$ cat config.mk
export PLATFORM = asap7
export DESIGN_NAME = lvds_tx_frame_scheduler
export DESIGN_NICKNAME = d
export VERILOG_FILES = /design/src/rtl/lvds_tx_frame_scheduler.sv
export SDC_FILE = /design/constraint.sdc
export NUM_CORES = 1
export LEC_CHECK = 0
export BUFFER_PORTS_ARGS = -buffer_cell BUFx2_ASAP7_75t_R
export CAP_MARGIN = 20
export CORE_AREA = 1 1 21 21.2
export CORNER = BC
export DETAILED_ROUTE_END_ITERATION = 10
export DIE_AREA = 0 0 22 22.2
export GPL_ROUTABILITY_DRIVEN = 0
export PLACE_DENSITY = 0.69
export REMOVE_ABC_BUFFERS = 1
export SYNTH_ARGS = -nofsm -noshare
export SYNTH_HDL_FRONTEND = slang
export SYNTH_SLANG_ARGS = --single-unit
$ cat constraint.sdc
# times in ps, capacitances in fF
create_clock -name clk -period 350 [get_ports clk]
set_input_delay 52.5 -clock clk [delete_from_list [all_inputs] [get_ports clk]]
set_output_delay 52.5 -clock clk [all_outputs]
set_load 5 [all_outputs]
$ cat src/rtl/lvds_tx_frame_scheduler.sv
// -----------------------------------------------------------------------------
// lvds_tx_frame_scheduler
// Purpose : once per frame period, snapshots ten 16-bit channels and hands the
//           serializer one 37-bit word per channel over a valid/ready handshake.
//           Word layout: {parity, word_num[3:0], crc[15:0], data[15:0]}.
// Config  : define LVDS_TX_CRC_EN to build the CRC multiplier. Without it the
//           crc field is forced to zero (serializer bring-up only).
// Ports   : clk, rst_n            - clock, async active-low reset
//           enable                - allows frame ticks
//           data1..data10         - channel values
//           word_out/word_valid   - payload and valid to serializer
//           word_ready            - serializer accepts the word
//           frame_start           - pulse in the snapshot (LOAD) cycle
//           frame_done            - pulse after acceptance of word 10
//           overrun               - sticky, tick arrived during a frame
//           frames_sent           - completed frame count, wraps
// -----------------------------------------------------------------------------
module lvds_tx_frame_scheduler #(
    parameter int unsigned FRAME_PERIOD = 1600,
    parameter int unsigned WORD_GAP     = 0
) (
    input  logic        clk,
    input  logic        rst_n,
    input  logic        enable,
    input  logic [15:0] data1,
    input  logic [15:0] data2,
    input  logic [15:0] data3,
    input  logic [15:0] data4,
    input  logic [15:0] data5,
    input  logic [15:0] data6,
    input  logic [15:0] data7,
    input  logic [15:0] data8,
    input  logic [15:0] data9,
    input  logic [15:0] data10,
    output logic [36:0] word_out,
    output logic        word_valid,
    input  logic        word_ready,
    output logic        frame_start,
    output logic        frame_done,
    output logic        overrun,
    output logic [15:0] frames_sent
);

    localparam int unsigned CNT_W     = 16;
    localparam int unsigned GAP_W     = 32;
    localparam int unsigned DATA_W    = 16;
    localparam int unsigned WORD_W    = 37;
    localparam int unsigned NUM_WORDS = 10;

    localparam logic [2:0] S_IDLE    = 3'd0;
    localparam logic [2:0] S_LOAD    = 3'd1;
    localparam logic [2:0] S_CALC    = 3'd2;
    localparam logic [2:0] S_PRESENT = 3'd3;
    localparam logic [2:0] S_GAP     = 3'd4;

    logic [2:0]        r_state;
    logic [CNT_W-1:0]  r_cnt;
    logic [3:0]        r_k;
    logic [GAP_W-1:0]  r_gap;
    logic [DATA_W-1:0] r_snap [0:NUM_WORDS-1];
    logic [WORD_W-1:0] r_word_out;
    logic              r_word_valid;
    logic              r_frame_start;
    logic              r_frame_done;
    logic              r_overrun;
    logic [15:0]       r_frames_sent;

    logic [2:0]        w_state_next;
    logic [3:0]        w_k_next;
    logic [GAP_W-1:0]  w_gap_next;
    logic              w_tick;
    logic              w_load;
    logic              w_calc;
    logic              w_last;
    logic [DATA_W-1:0] w_data [0:NUM_WORDS-1];
    logic [DATA_W-1:0] w_snap_sel;
    logic [15:0]       w_crc;
    logic [35:0]       w_body;
    logic [WORD_W-1:0] w_word;

    assign w_data[0] = data1;
    assign w_data[1] = data2;
    assign w_data[2] = data3;
    assign w_data[3] = data4;
    assign w_data[4] = data5;
    assign w_data[5] = data6;
    assign w_data[6] = data7;
    assign w_data[7] = data8;
    assign w_data[8] = data9;
    assign w_data[9] = data10;

    // Period counter: free-runs while enabled, parked at 0 otherwise.
    always_ff @(posedge clk or negedge rst_n) begin
        if (!rst_n) begin
            r_cnt <= '0;
        end else if (!enable) begin
            r_cnt <= '0;
        end else if (r_cnt == CNT_W'(FRAME_PERIOD - 1)) begin
            r_cnt <= '0;
        end else begin
            r_cnt <= r_cnt + 1'b1;
        end
    end

    assign w_tick = enable && (r_cnt == '0);

    // Snapshot entry for the current word number (k is 1-based).
    always_comb begin
        w_snap_sel = '0;
        for (int i = 0; i < int'(NUM_WORDS); i++) begin
            if (r_k == 4'(i + 1)) begin
                w_snap_sel = r_snap[i];
            end
        end
    end

`ifdef LVDS_TX_CRC_EN
    localparam int unsigned CRC_MULT = 44111;
    logic [35:0] w_prod;
    logic        w_unused_prod_hi;

    assign w_prod = 36'({r_k, w_snap_sel}) * 36'(CRC_MULT);
    // crc = low 16 bits of p ^ (p >> 8); bits above 23 never reach it.
    assign w_crc  = w_prod[15:0] ^ w_prod[23:8];
    assign w_unused_prod_hi = ^w_prod[35:24];
`else
    assign w_crc = '0;
`endif

    assign w_body = {r_k, w_crc, w_snap_sel};
    assign w_word = {^w_body, w_body};

    // Next-state logic.
    always_comb begin
        w_state_next = r_state;
        w_k_next     = r_k;
        w_gap_next   = r_gap;
        w_load       = 1'b0;
        w_calc       = 1'b0;
        w_last       = 1'b0;
        case (r_state)
            S_IDLE: begin
                if (w_tick) begin
                    w_state_next = S_LOAD;
                end
            end
            S_LOAD: begin
                w_load       = 1'b1;
                w_k_next     = 4'd1;
                w_state_next = S_CALC;
            end
            S_CALC: begin
                w_calc       = 1'b1;
                w_state_next = S_PRESENT;
            end
            S_PRESENT: begin
                if (word_ready) begin
                    if (r_k == 4'(NUM_WORDS)) begin
                        w_last       = 1'b1;
                        w_state_next = S_IDLE;
                    end else if (WORD_GAP > 0) begin
                        w_gap_next   = '0;
                        w_state_next = S_GAP;
                    end else begin
                        w_k_next     = r_k + 4'd1;
                        w_state_next = S_CALC;
                    end
                end
            end
            S_GAP: begin
                if (r_gap == GAP_W'(WORD_GAP - 1)) begin
                    w_k_next     = r_k + 4'd1;
                    w_state_next = S_CALC;
                end else begin
                    w_gap_next = r_gap + 1'b1;
                end
            end
            default: begin
                w_state_next = S_IDLE;
            end
        endcase
    end

    // State and registered outputs.
    always_ff @(posedge clk or negedge rst_n) begin
        if (!rst_n) begin
            r_state       <= S_IDLE;
            r_k           <= '0;
            r_gap         <= '0;
            r_word_out    <= '0;
            r_word_valid  <= 1'b0;
            r_frame_start <= 1'b0;
            r_frame_done  <= 1'b0;
            r_overrun     <= 1'b0;
            r_frames_sent <= '0;
            for (int i = 0; i < int'(NUM_WORDS); i++) begin
                r_snap[i] <= '0;
            end
        end else begin
            r_state       <= w_state_next;
            r_k           <= w_k_next;
            r_gap         <= w_gap_next;
            // Pulses/levels are aligned with the state they describe.
            r_frame_start <= (w_state_next == S_LOAD);
            r_word_valid  <= (w_state_next == S_PRESENT);
            r_frame_done  <= w_last;
            r_frames_sent <= r_frames_sent + 16'(w_last);
            // A tick outside IDLE is dropped but remembered.
            r_overrun     <= r_overrun | (w_tick && (r_state != S_IDLE));
            if (w_calc) begin
                r_word_out <= w_word;
            end
            if (w_load) begin
                for (int i = 0; i < int'(NUM_WORDS); i++) begin
                    r_snap[i] <= w_data[i];
                end
            end
        end
    end

    assign word_out    = r_word_out;
    assign word_valid  = r_word_valid;
    assign frame_start = r_frame_start;
    assign frame_done  = r_frame_done;
    assign overrun     = r_overrun;
    assign frames_sent = r_frames_sent;

endmodule

; ---- Word-level counts from Yosys, hierarchy flattened
; Index checks and enable logic that the tools add are counted.
[word_totals]
ff_bits = 256
latch_bits = 0
mem_bits_rw = 0
romBits = 0
input_bits = 164
output_inout_bits = 57
word_cells = 82
n_memories = 0
[classes]
n_addsub = 4
n_mul = 0
div = 0
n_lt_le_gt_ge = 0
n_eq_ne = 21
n_shift = 0
muxes = 26
bitwise = 2
reduce_logical = 9
[ops]
columns = operator, count
row1 = 2-to-1 mux 16 bit, 12
row2 = XOR reduction 36 bit, 1
row3 = adder 32 x 1 -> 32 bit (second input constant), 1
row4 = == test 32 bit (second input constant), 1
row5 = adder 16 x 1 -> 16 bit, 1
row6 = adder 16 x 1 -> 16 bit (second input constant), 1
row7 = == test 16 x 11 -> 1 bit (second input constant), 1
row8 = == test 4 x 3 -> 1 bit (second input constant), 4
row9 = logical NOT 16 bit, 1
row10 = case mux 3 bit (5 select lines), 1
row11 = == test 4 bit (second input constant), 3
row12 = 2-to-1 mux 4 bit, 3
row13 = case mux 4 bit (3 select lines), 1
row14 = == test 3 x 2 -> 1 bit (second input constant), 3
row15 = 2-to-1 mux 3 bit, 3
row16 = == test 4 x 2 -> 1 bit (second input constant), 2
row17 = == test 3 x 1 -> 1 bit (second input constant), 2
row18 = inequality test 2 bit (second input constant), 3
row19 = nonzero test 3 bit, 2
row20 = 2-to-1 mux 1 bit, 5
row21 = adder 4 x 1 -> 4 bit (second input constant), 1
row22 = == test 4 x 1 -> 1 bit (second input constant), 1
row23 = AND reduction 4 bit, 1
row24 = == test 3 bit (second input constant), 1
row25 = other kinds (6), 7

; ---- Depth between registers and ports, before layout
; Gate-level depths: netlist (run 1).
[logic_depth]
ltp_word = 12
ltp_mapped = 12
ltp_nobuf = 10

; ---- Worst setup path before layout (run 1)
; No wires, ideal clock.
[synth_timing]
kind = register to register
startpoint = register r_k[1]
endpoint = register r_frames_sent[15] (netlist: frames_sent[15])
setup_time_ps = 15.6
arrival_time_ps = 324.7
t_required_ps = 334.4
setup_slack_ps = 9.7
stages_incl_launch_ff = 12
path_buffers = 1
synth_period_minus_slack_ps = 340.3
cell_sequence = DFFASRHQNx1 > BUFx6f > OR2x6 > OR2x6 > OR3x1 > OR4x1 > OR4x1 > OR5x1 > OR3x1 > OR3x1 > OR2x2 > XNOR2x1
[synth_between]
elab_chain_len = 5
[synth_lines]
columns = item, line
row1 = start: declaration, 58  ; logic [3:0] r_k;
row2 = start signal: assignment, 201  ; r_k <= w_k_next;
row3 = == test 4 bit, 158  ; if (r_k == 4'(NUM_WORDS)) begin
row4 = 2-to-1 mux 1 bit, 158
row5 = 2-to-1 mux 1 bit, 157  ; if (word_ready) begin
row6 = 2-to-1 mux 1 bit, 141  ; case (r_state)
row7 = adder 16 x 1 -> 16 bit, 207  ; r_frames_sent <= r_frames_sent + 16'(w_last);
row8 = end signal: assignment, 207
row9 = end: declaration, 66  ; logic [15:0] r_frames_sent;
; Every way passes these cells.
; A chain may end at the register's enable or synchronous reset.

; ---- Final worst setup path (run 1)
[layout_timing]
startpoint = register r_k[3]
endpoint = register r_word_out[36] (netlist: word_out[36])
[layout_between]
elab_chain_len = 12
word_cells_on_any_way = 21
cone_classes = eq/ne: 10 / mux: 10 / reduce/logical: 1
[layout_lines]
columns = item, line
row1 = == test 4 x 1 -> 1 bit, 111  ; if (r_k == 4'(i + 1)) begin
row2 = 2-to-1 mux 16 bit (10 in series), 111
row3 = XOR reduction 36 bit *, 131  ; assign w_word = {^w_body, w_body};
row4 = end signal: assignment, 211  ; r_word_out <= w_word;
row5 = end: declaration, 61  ; logic [WORD_W-1:0] r_word_out;
; Mark *: on every way between the ends. The rest lies on a longest branch, timed or not.

==> flow_metrics.py, run 1 <==
metrics = {
    "status": {
        "status": "finished with violations",
        "violations": "slew limit",
    },
    "worst_setup_path": {
        "cpPeakStageDelay_ps": 51,
        "cp_common_cell": "XNOR2x2",
        "critical_path.slowest_cell": "DFFASRHQNx1",
        "cp-end-kind": "flop",
        "path_buf_inv": 2,
        "crit_type": "flop to flop",
        "critical-path-top-delay-family": "XOR/XNOR gates",
        "worstPathArrival_ps": 401,
        "path_cells": "BUFx6f, NAND2x1, OR3x1, BUFx6f, OAI22x1, OR5x1, XNOR2x2, XNOR2x2, XNOR2x2, XNOR2x2, XNOR2x2, OA21x2",
        "crit_start": "r_k[3]",
        "worstSetupStartpointType": "flop",
        "r2r-start": "r_k[3]",
        "required_ps": 411,
        "crit_path_max_fanout": 8,
    },
    "cts": {
        "root_buffer": "BUFx4",
        "cts_tree": "built",
        "cts.clk_slew.worst_paths_ps": 13,
        "cts.sinks": 256,
        "cts_buffers": 30,
        "cts_max_level": 1,
        "clock_path_buffers": 3,
        "clk_latency_ps": 76,
    },
    "routing": {
        "first_iter_violations": 432,
        "first_pass_iters": 4,
        "viasPerCell": 6.69,
        "drc": 0,
        "totalWireLength_mm": 4.43,
        "dr_total_vias": 13800,
        "route.detailed.wl_per_inst_um": 2.15,
        "ant_nets": 0,
    },
    "pwr": {
        "pwr_density_cell_nw_per_um2": 20600,
        "internal_power_mw": 3.29,
        "comb_power_share_pct": 44.3,
        "clock_power_share_pct": 18.7,
        "ir_drop_uv": 18000,
        "seq_power_share_pct": 37.1,
        "swShare_pct": 32.8,
        "power_switching_mw": 1.61,
        "leakagePower_nw": 116,
    },
    "sta": {
        "drv_slew": 49,
        "hold_slack_ps": 5.00,
        "rsz0062_at_grt": "no",
        "worst_pin_slew_ps": 342,
        "min_period_ps": 341,
        "hold_violations": 0,
        "skew_ps": 5.78,
        "setup_viol": 0,
        "slew_headroom_pct": -6.73,
        "fmax_mhz": 2940,
        "min_period_over_period_pct": 97.3,
    },
    "place": {
        "io_buffers": 204,
        "dp_hpwl_mm": 3.09,
        "placedCellCount": 1688,
    },
    "synthesis": {
        "yosysSeqAreaShare_pct": 54.6,
        "yosys_most_used_dff": "DFFASRHQNx1",
        "synth.avg_cell_area_sq_um": 0.162,
        "syn_inst": 1099,
        "synth.distinct_cells": 33,
        "synth.yosys.warnings": 1,
        "ys_async_sr_fraction_pct": 100,
        "synth_largest_area_cell": "DFFASRHQNx1",
        "ys_ff_latch": 256,
        "synth.area.top_cells": "DFFASRHQNx1, AO21x1, NOR2x1, BUFx2, XNOR2x2",
        "yosysTopAreaCellShare_pct": 54.6,
        "syn_area_sq_um": 178,
    },
    "finish": {
        "drive_gt1_share_pct": 41.6,
        "stdcell_count": 2058,
        "antenna_cells": 0,
        "areaGrowthSynthToFinish_pct": 34.2,
        "nets": 2056,
    },
    "flow_run": {
        "maxCapViolations": 0,
    },
    "floorplan": {
        "start_util_pct": 44.6,
        "die_area_sq_um": 488,
        "core_area_sq_um": 398,
        "die_y_um": 22.2,
        "ioPinCount": 221,
        "rows": 74,
        "die_width_um": 22,
    },
    "grt": {
        "grt_overflow": 0,
        "grt_pass1_vias": 13100,
        "grt_max_degree": 93,
        "grt_usage_pct": 10.8,
        "grt_pass1_wl_mm": 6.80,
    },
    "hold_path": {
        "min_path_type": "input port to asynchronous set/reset pin",
    },
}
[worst paths after layout]
kind,end,slack (ps),cells past startpoint
setup / recovery,word_out[36],9,12
hold / removal,r_snap[12],5,2
setup reg to reg,word_out[36],9,12
hold reg to reg,r_gap[31],38,1
max in group asynchronous,r_snap[85],175,3
min in group clk,r_snap[142],8,3
[worst reg2reg max path, stage by stage (launching register included)]
cell	delay, ps
DFFASRHQNx1	51
BUFx6f	21
NAND2x1	22
OR3x1	31
BUFx6f	21
OAI22x1	13
OR5x1	35
XNOR2x2	24
XNOR2x2	26
XNOR2x2	22
XNOR2x2	25
XNOR2x2	20
OA21x2	14
[placed cells by master (no fill, tap or decap), types with 22 or more instances in the layout]
cell type,instances
OR4x1,22
NAND2x1,34
XOR2x2,23
TIEHIx1,256
OA21x2,27
BUFx3,39
OR3x1,44
BUFx8,35
BUFx2,534
DFFASRHQNx1,256
OR2x2,26
OA22x2,35
OAI22x1,24
XNOR2x2,32
NOR2x1,164
INVx1,58
AO21x1,165
[stage by stage]
stage	util, %	setup TNS [ps]	power (mW)	instance area [sq um]	worst slack [ps]
6_report	59.9	0	4.90	238	9.47
5_1_grt	59.9	0	5.05	238	1.94
4_1_cts	59.7	0	4.90	238	5.09
3_5_place_dp	52.1	0	3.91	208	11.2
3_3_place_gp	52.1	0	3.90	208	16.1
2_1_floorplan	-	-91204	3.57	184	-582
[power by group through the flow]
stage                     logic (mW)  registers, mW  clock network, mW
final                           2.17           1.82              0.915
after global routing            2.26           1.83              0.961
after CTS                       2.16           1.81              0.923
after detailed placement        2.08           1.83                  0
after global placement          2.06           1.84                  0
after floorplan                 1.77           1.79                  0
[state kept, by name, summed over array words and instances, names as in the netlist]
name,count
r_k,4
word_out,21
r_gap,32
word_valid,1
r_cnt,16
r_snap,160
frames_sent,16
frame_start,1
overrun,1
frame_done,1
r_state,3
[cell families after synthesis]
family / synth area share [%]
AO/OA/AOI/OAI: 16.9
XOR/XNOR: 5.06
buffers and inverters: 4.80
flip-flops: 54.6
other: 0.0492
AND/OR/NAND/NOR: 18.6
[per-layer routing]
layer,GRT usage (%),vias to the layer above,routed length [um]
M7,0,-,0
M2,25.2,7445,1540
M1,-,5057,-
M4,2.72,199,521
M3,22.2,1058,2160
M6,0,0,0
M5,2.93,2,212
[layout make-up]
| cell class | count | area, sq um |
|---|---|---|
| inverter | 58 | 2.54 |
| multi-input combinational | 702 | 72.2 |
| timing repair buffer | 572 | 43.0 |
| tie | 272 | 11.9 |
| fill | 1969 | 160 |
| clock buffer | 50 | 7.46 |
| sequential | 256 | 97.0 |
| tap | 148 | 4.32 |
[cells in the mapped netlist, types with 18 or more instances]
cell,n
XNOR2x2,32
XOR2x2,23
BUFx2,79
OR2x2,26
AO21x1,165
AND4x1,18
OR4x1,23
OAI22x1,24
INVx1,58
OA21x2,27
OR3x1,44
DFFASRHQNx1,256
NAND2x1,34
OA22x2,35
NOR2x1,164
[what timing repair did]
item                                    in CTS  in global routing
endpoints found under the setup margin       0                  1
endpoints found under the hold margin      174                  9
setup buffers                                0                  0
resized for setup                            0                  1
hold buffers                               311                  9
Note: power is estimated with default switching activity, not from simulation.
==> run 2: changes to the inputs <==
--- a/config.mk
+++ b/config.mk
@@ -5,7 +5,7 @@
 export SDC_FILE = /design/constraint.sdc
 export NUM_CORES = 1
 export LEC_CHECK = 0
-export BUFFER_PORTS_ARGS = -buffer_cell BUFx2_ASAP7_75t_R
+export BUFFER_PORTS_ARGS = -buffer_cell BUFx4_ASAP7_75t_R
 export CAP_MARGIN = 20
 export CORE_AREA = 1 1 21 21.2
 export CORNER = BC
==> flow_metrics.py, run 2 (synthesis results as in run 1) <==
metrics = {
    "cts": {
        "postCtsHoldBufs": 161,
        "cts_resized": 0,
        "clk_latency_ps": 77,
        "root_buffer": "BUFx4",
        "cts_setup_buffers": 0,
        "cts_max_level": 1,
        "cts_tree": "built",
        "cts.sinks": 256,
        "clock_path_buffers": 3,
        "cts_buffers": 30,
        "cts.clk_slew.worst_paths_ps": 13,
    },
    "floorplan": {
        "core_area_sq_um": 398,
        "ioPinCount": 221,
        "rows": 74,
        "die_width_um": 22,
        "start_util_pct": 44.6,
        "die_y_um": 22.2,
        "die_area_sq_um": 488,
    },
    "sta": {
        "worst_pin_slew_ps": 190,
        "hold_slack_ps": 5.25,
        "fmax_mhz": 2930,
        "min_period_over_period_pct": 97.6,
        "min_period_ps": 342,
        "slew_headroom_pct": 40.5,
        "drv_slew": 0,
        "rsz0062_at_grt": "no",
        "skew_ps": 4.85,
        "setup_viol": 0,
        "hold_violations": 0,
    },
    "worst_setup_path": {
        "critical-path-top-delay-family": "simple AND/OR/NAND/NOR gates",
        "path_buf_inv": 0,
        "cpPeakStageDelay_ps": 55,
        "path_cells": "OR2x6, OR2x6, OR3x1, OR4x1, OR4x1, OR5x1, OR3x1, OR3x1, OR2x2, XNOR2x1",
        "cp-end-kind": "flop",
        "worstPathArrival_ps": 403,
        "cp_common_cell": "OR3x1",
        "worstSetupStartpointType": "flop",
        "rrSetupSlack_ps": 8,
        "crit_path_max_fanout": 6,
        "crit_type": "flop to flop",
        "required_ps": 411,
        "critical_path.slowest_cell": "DFFASRHQNx1",
    },
    "finish": {
        "largest_register_ffs": 160,
        "regMostFlops": "r_snap",
        "fillCellCount": 1896,
        "drive_gt1_share_pct": 38.8,
        "post-route-util_pct": 60.2,
        "most-common-layout-cells": "DFFASRHQNx1, TIEHIx1, BUFx2, BUFx4, AO21x1",
        "areaGrowthSynthToFinish_pct": 34.8,
        "antenna_cells": 0,
        "nets": 1967,
    },
    "grt": {
        "grt_usage_pct": 10.5,
        "grt_pass1_wl_mm": 6.58,
        "grt_max_degree": 91,
        "grt_overflow": 0,
        "grt_pass1_vias": 12200,
    },
    "routing": {
        "dr_total_vias": 13400,
        "wl_m3_mm": 2.16,
        "viasPerCell": 6.77,
        "totalWireLength_mm": 4.41,
        "first_pass_iters": 4,
        "m4_wirelength_um": 489,
        "ant_nets": 0,
        "route.detailed.wl_per_inst_um": 2.24,
        "drc": 0,
        "first_iter_violations": 402,
        "m2_length_mm": 1.57,
    },
    "pwr": {
        "leakagePower_nw": 120,
        "pwr_density_cell_nw_per_um2": 21200,
        "power.total_mw": 5.07,
        "ir_drop_uv": 14300,
    },
    "place": {
        "io_buffers": 204,
        "dp_hpwl_mm": 3.14,
    },
    "flow_run": {
        "maxCapViolations": 0,
    },
    "status": {
        "status": "complete, no violations",
    },
    "hold_path": {
        "min_path_type": "input port to flop",
    },
}
==> run 2: metal layers <==
| metal | track usage [%] | part of all wire [%] | up-vias |
|---|---|---|---|
| M1 | - | - | 4884 |
| M2 | 25.4 | 36 | 7367 |
| M3 | 21.6 | 49 | 913 |
| M4 | 2.36 | 11 | 192 |
| M5 | 2.42 | 4.4 | 2 |
| M6 | 0 | 0 | 0 |
| M7 | 0 | 0 | - |
==> run 2: cell type report <==
cell class	count	area [sq um]	area share (%)
clock inverter	2	0.175	0.0730
clock buffer	52	8.76	3.66
multi-input combinational	702	72.2	30.1
inverter	58	2.54	1.06
tie	272	11.9	4.97
timing repair buffer	483	42.6	17.8
tap	148	4.32	1.80
sequential	256	97.0	40.5
==> run 2: worst paths after layout <==
check / startpoint / endpoint / cells after the start
hold / removal: data9[3] / r_snap[19] / 3
min in group asynchronous: rst_n / r_snap[3] / 3
hold reg to reg: r_gap[31] / r_gap[31] / 1
setup reg to reg: r_k[3] / frames_sent[15] / 10
max in group asynchronous: rst_n / r_gap[13] / 4
setup / recovery: r_k[3] / frames_sent[15] / 10
==> run 2: worst min-delay path: stages <==
cell and delay (ps):
BUFx2 11, BUFx4 17, AO21x1 14
==> run 2: stage by stage <==
stage | cell area (sq um) | worst slack, ps | cells | TNS (ps)
floorplan | 184 | -582 | 1288 | -91204
global placement | 214 | 17.7 | 1692 | 0
detailed placement | 214 | 14.6 | 1692 | 0
CTS | 235 | 8.62 | 1907 | 0
global route | 240 | 0.864 | 1973 | 0
finish | 240 | 8.32 | 1973 | 0
==> run 2: power breakdown <==
group / internal, mW / switching (mW) / leakage [nW] / total [mW]
Clock: 0.648 / 0.402 / 7.76 / 1.05
Sequential: 1.49 / 0.330 / 28.5 / 1.82
Combinational: 1.31 / 0.889 / 84.2 / 2.20
Total: 3.45 / 1.62 / 120 / 5.07
==> run 3: changes to the inputs <==
--- a/config.mk
+++ b/config.mk
@@ -9,6 +9,7 @@
 export CAP_MARGIN = 20
 export CORE_AREA = 1 1 21 21.2
 export CORNER = BC
+export CTS_BUF_LIST = BUFx16f_ASAP7_75t_R
 export DETAILED_ROUTE_END_ITERATION = 10
 export DIE_AREA = 0 0 22 22.2
 export GPL_ROUTABILITY_DRIVEN = 0
==> flow_metrics.py, run 3 (synthesis results as in run 1) <==
metrics = {
    "floorplan": {
        "start_util_pct": 44.6,
        "core_area_sq_um": 398,
        "die_area_sq_um": 488,
        "die_width_um": 22,
        "ioPinCount": 221,
        "die_y_um": 22.2,
        "rows": 74,
    },
    "grt": {
        "grt_overflow": 0,
        "grt_usage_pct": 10.1,
        "grt_max_degree": 91,
        "grt_pass1_vias": 11200,
        "grt_pass1_wl_mm": 6.27,
    },
    "worst_setup_path": {
        "cp_num_cells": 11,
        "crit_type": "flop to flop",
        "required_ps": 389,
        "path_buf_inv": 2,
        "worstSetupStartpointType": "flop",
        "worstPathArrival_ps": 378,
        "cp_common_cell": "XNOR2x2",
        "critical_path.slowest_cell": "DFFASRHQNx1",
        "cpPeakStageDelay_ps": 48,
        "cp-end-kind": "flop",
        "critical-path-top-delay-family": "XOR/XNOR gates",
        "path_cells": "BUFx3, INVx1, OR4x1, OA22x2, AND4x1, XNOR2x2, XNOR2x2, XNOR2x2, XNOR2x2, XNOR2x2, OA21x2",
        "rr_worst_depth": 11,
        "crit_path_max_fanout": 9,
    },
    "finish": {
        "design_area_sq_um": 220,
        "areaGrowthSynthToFinish_pct": 23.7,
        "largest_register_ffs": 160,
        "most-common-layout-cells": "DFFASRHQNx1, TIEHIx1, BUFx4, AO21x1, NOR2x1",
        "antenna_cells": 0,
        "nets": 1726,
        "drive_gt1_share_pct": 28.9,
        "regMostFlops": "r_snap",
        "stdcell_count": 1718,
    },
    "sta": {
        "min_period_over_period_pct": 96.9,
        "slew_headroom_pct": 22.2,
        "worst_pin_slew_ps": 249,
        "min_period_ps": 339,
        "fmax_mhz": 2950,
        "fin_ws_ps": 10.7,
        "skew_ps": 5.93,
        "setup_viol": 0,
        "hold_violations": 0,
        "rsz0062_at_grt": "no",
        "drv_slew": 0,
    },
    "routing": {
        "dr_total_vias": 12100,
        "drc": 0,
        "route.detailed.wl_per_inst_um": 2.40,
        "viasPerCell": 7.07,
        "totalWireLength_mm": 4.13,
        "m4_wirelength_um": 488,
        "first_pass_iters": 4,
        "m2_length_mm": 1.49,
        "first_iter_violations": 384,
        "wl_m3_mm": 1.98,
        "ant_nets": 0,
    },
    "flow_run": {
        "maxCapViolations": 0,
    },
    "cts": {
        "cts_tree": "built",
        "root_buffer": "BUFx16f",
        "cts.sinks": 256,
        "cts_max_level": 1,
        "cts.clk_slew.worst_paths_ps": 13,
        "clk_latency_ps": 56,
        "clock_path_buffers": 3,
        "cts_resized": 0,
        "cts_buffers": 15,
    },
    "place": {
        "placedCellCount": 1692,
        "dp_hpwl_mm": 3.14,
        "pre_cts_ws_ps": 14.6,
        "io_buffers": 204,
        "place_area_sq_um": 214,
    },
    "pwr": {
        "seq_power_share_pct": 38.2,
        "leakagePower_nw": 108,
        "power_switching_mw": 1.60,
        "clock_power_share_pct": 16.8,
        "swShare_pct": 33.5,
        "internal_power_mw": 3.16,
        "ir_drop_uv": 14200,
        "comb_power_share_pct": 45.0,
        "pwr_density_cell_nw_per_um2": 21700,
    },
    "hold_path": {
        "min_path_type": "input port to asynchronous set/reset pin",
    },
    "status": {
        "status": "complete, no violations",
    },
}
run 3: changes by cell type in the layout (fill, tap and decap cells not counted), moves of 3 or more:
| cell | change |
|---|---|
| BUFx12 | -5 |
| BUFx16f | +15 |
| BUFx2 | -230 |
| BUFx4 | -3 |
| BUFx8 | -40 |
| INVx2 | +6 |
run 3: final cells by class:
cell class | count | area [sq um]
fillers | 2007 | 178
flip-flops and latches | 256 | 97.0
multi-input cells | 702 | 72.2
repair buffers | 257 | 26.2
tie cells | 272 | 11.9
clock buffers | 15 | 4.81
well taps | 148 | 4.32
inverters | 58 | 2.54
clock inverters | 10 | 0.875
run 3: path summary, 6_finish.rpt:
| path | start | endpoint | slack, ps |
|---|---|---|---|
| setup / recovery | r_k[0] | word_out[36] | 11 |
| hold / removal | rst_n | r_snap[115] | 11 |
| setup reg to reg | r_k[0] | word_out[36] | 11 |
| hold reg to reg | r_gap[31] | r_gap[31] | 37 |
| max in group asynchronous | rst_n | r_snap[146] | 201 |
| min in group clk | data1[5] | r_snap[149] | 14 |
run 3: metrics by stage:
stage	hold slack, ps	utilization [%]	power (mW)	setup TNS [ps]
floorplan	35.0	-	3.57	-91204
global placement	36.9	53.8	3.97	0
detailed placement	36.3	53.8	3.97	0
CTS	10.6	55.2	4.76	0
global route	8.86	55.2	4.89	0
finish	11.0	55.2	4.76	0
run 3: what timing repair did:
action,in CTS,in global routing
setup buffers,0,0
endpoints found under the hold margin,0,1
hold buffers,0,1
run 3: power groups by stage:
stage | clock network, mW | logic, mW | registers (mW)
after floorplan | 0 | 1.77 | 1.79
after global placement | 0 | 2.13 | 1.84
after detailed placement | 0 | 2.14 | 1.83
after CTS | 0.802 | 2.14 | 1.81
after global routing | 0.833 | 2.23 | 1.83
final | 0.798 | 2.14 | 1.82
run 3: routing by layer:
| metal | part of all wire (%) | up-vias | track usage [%] |
|---|---|---|---|
| M1 | - | 4387 | - |
| M2 | 36 | 6751 | 24.7 |
| M3 | 48 | 846 | 20.2 |
| M4 | 12 | 160 | 2.40 |
| M5 | 4.1 | 0 | 2.39 |
| M6 | 0 | 0 | 0 |
| M7 | 0 | - | 0 |
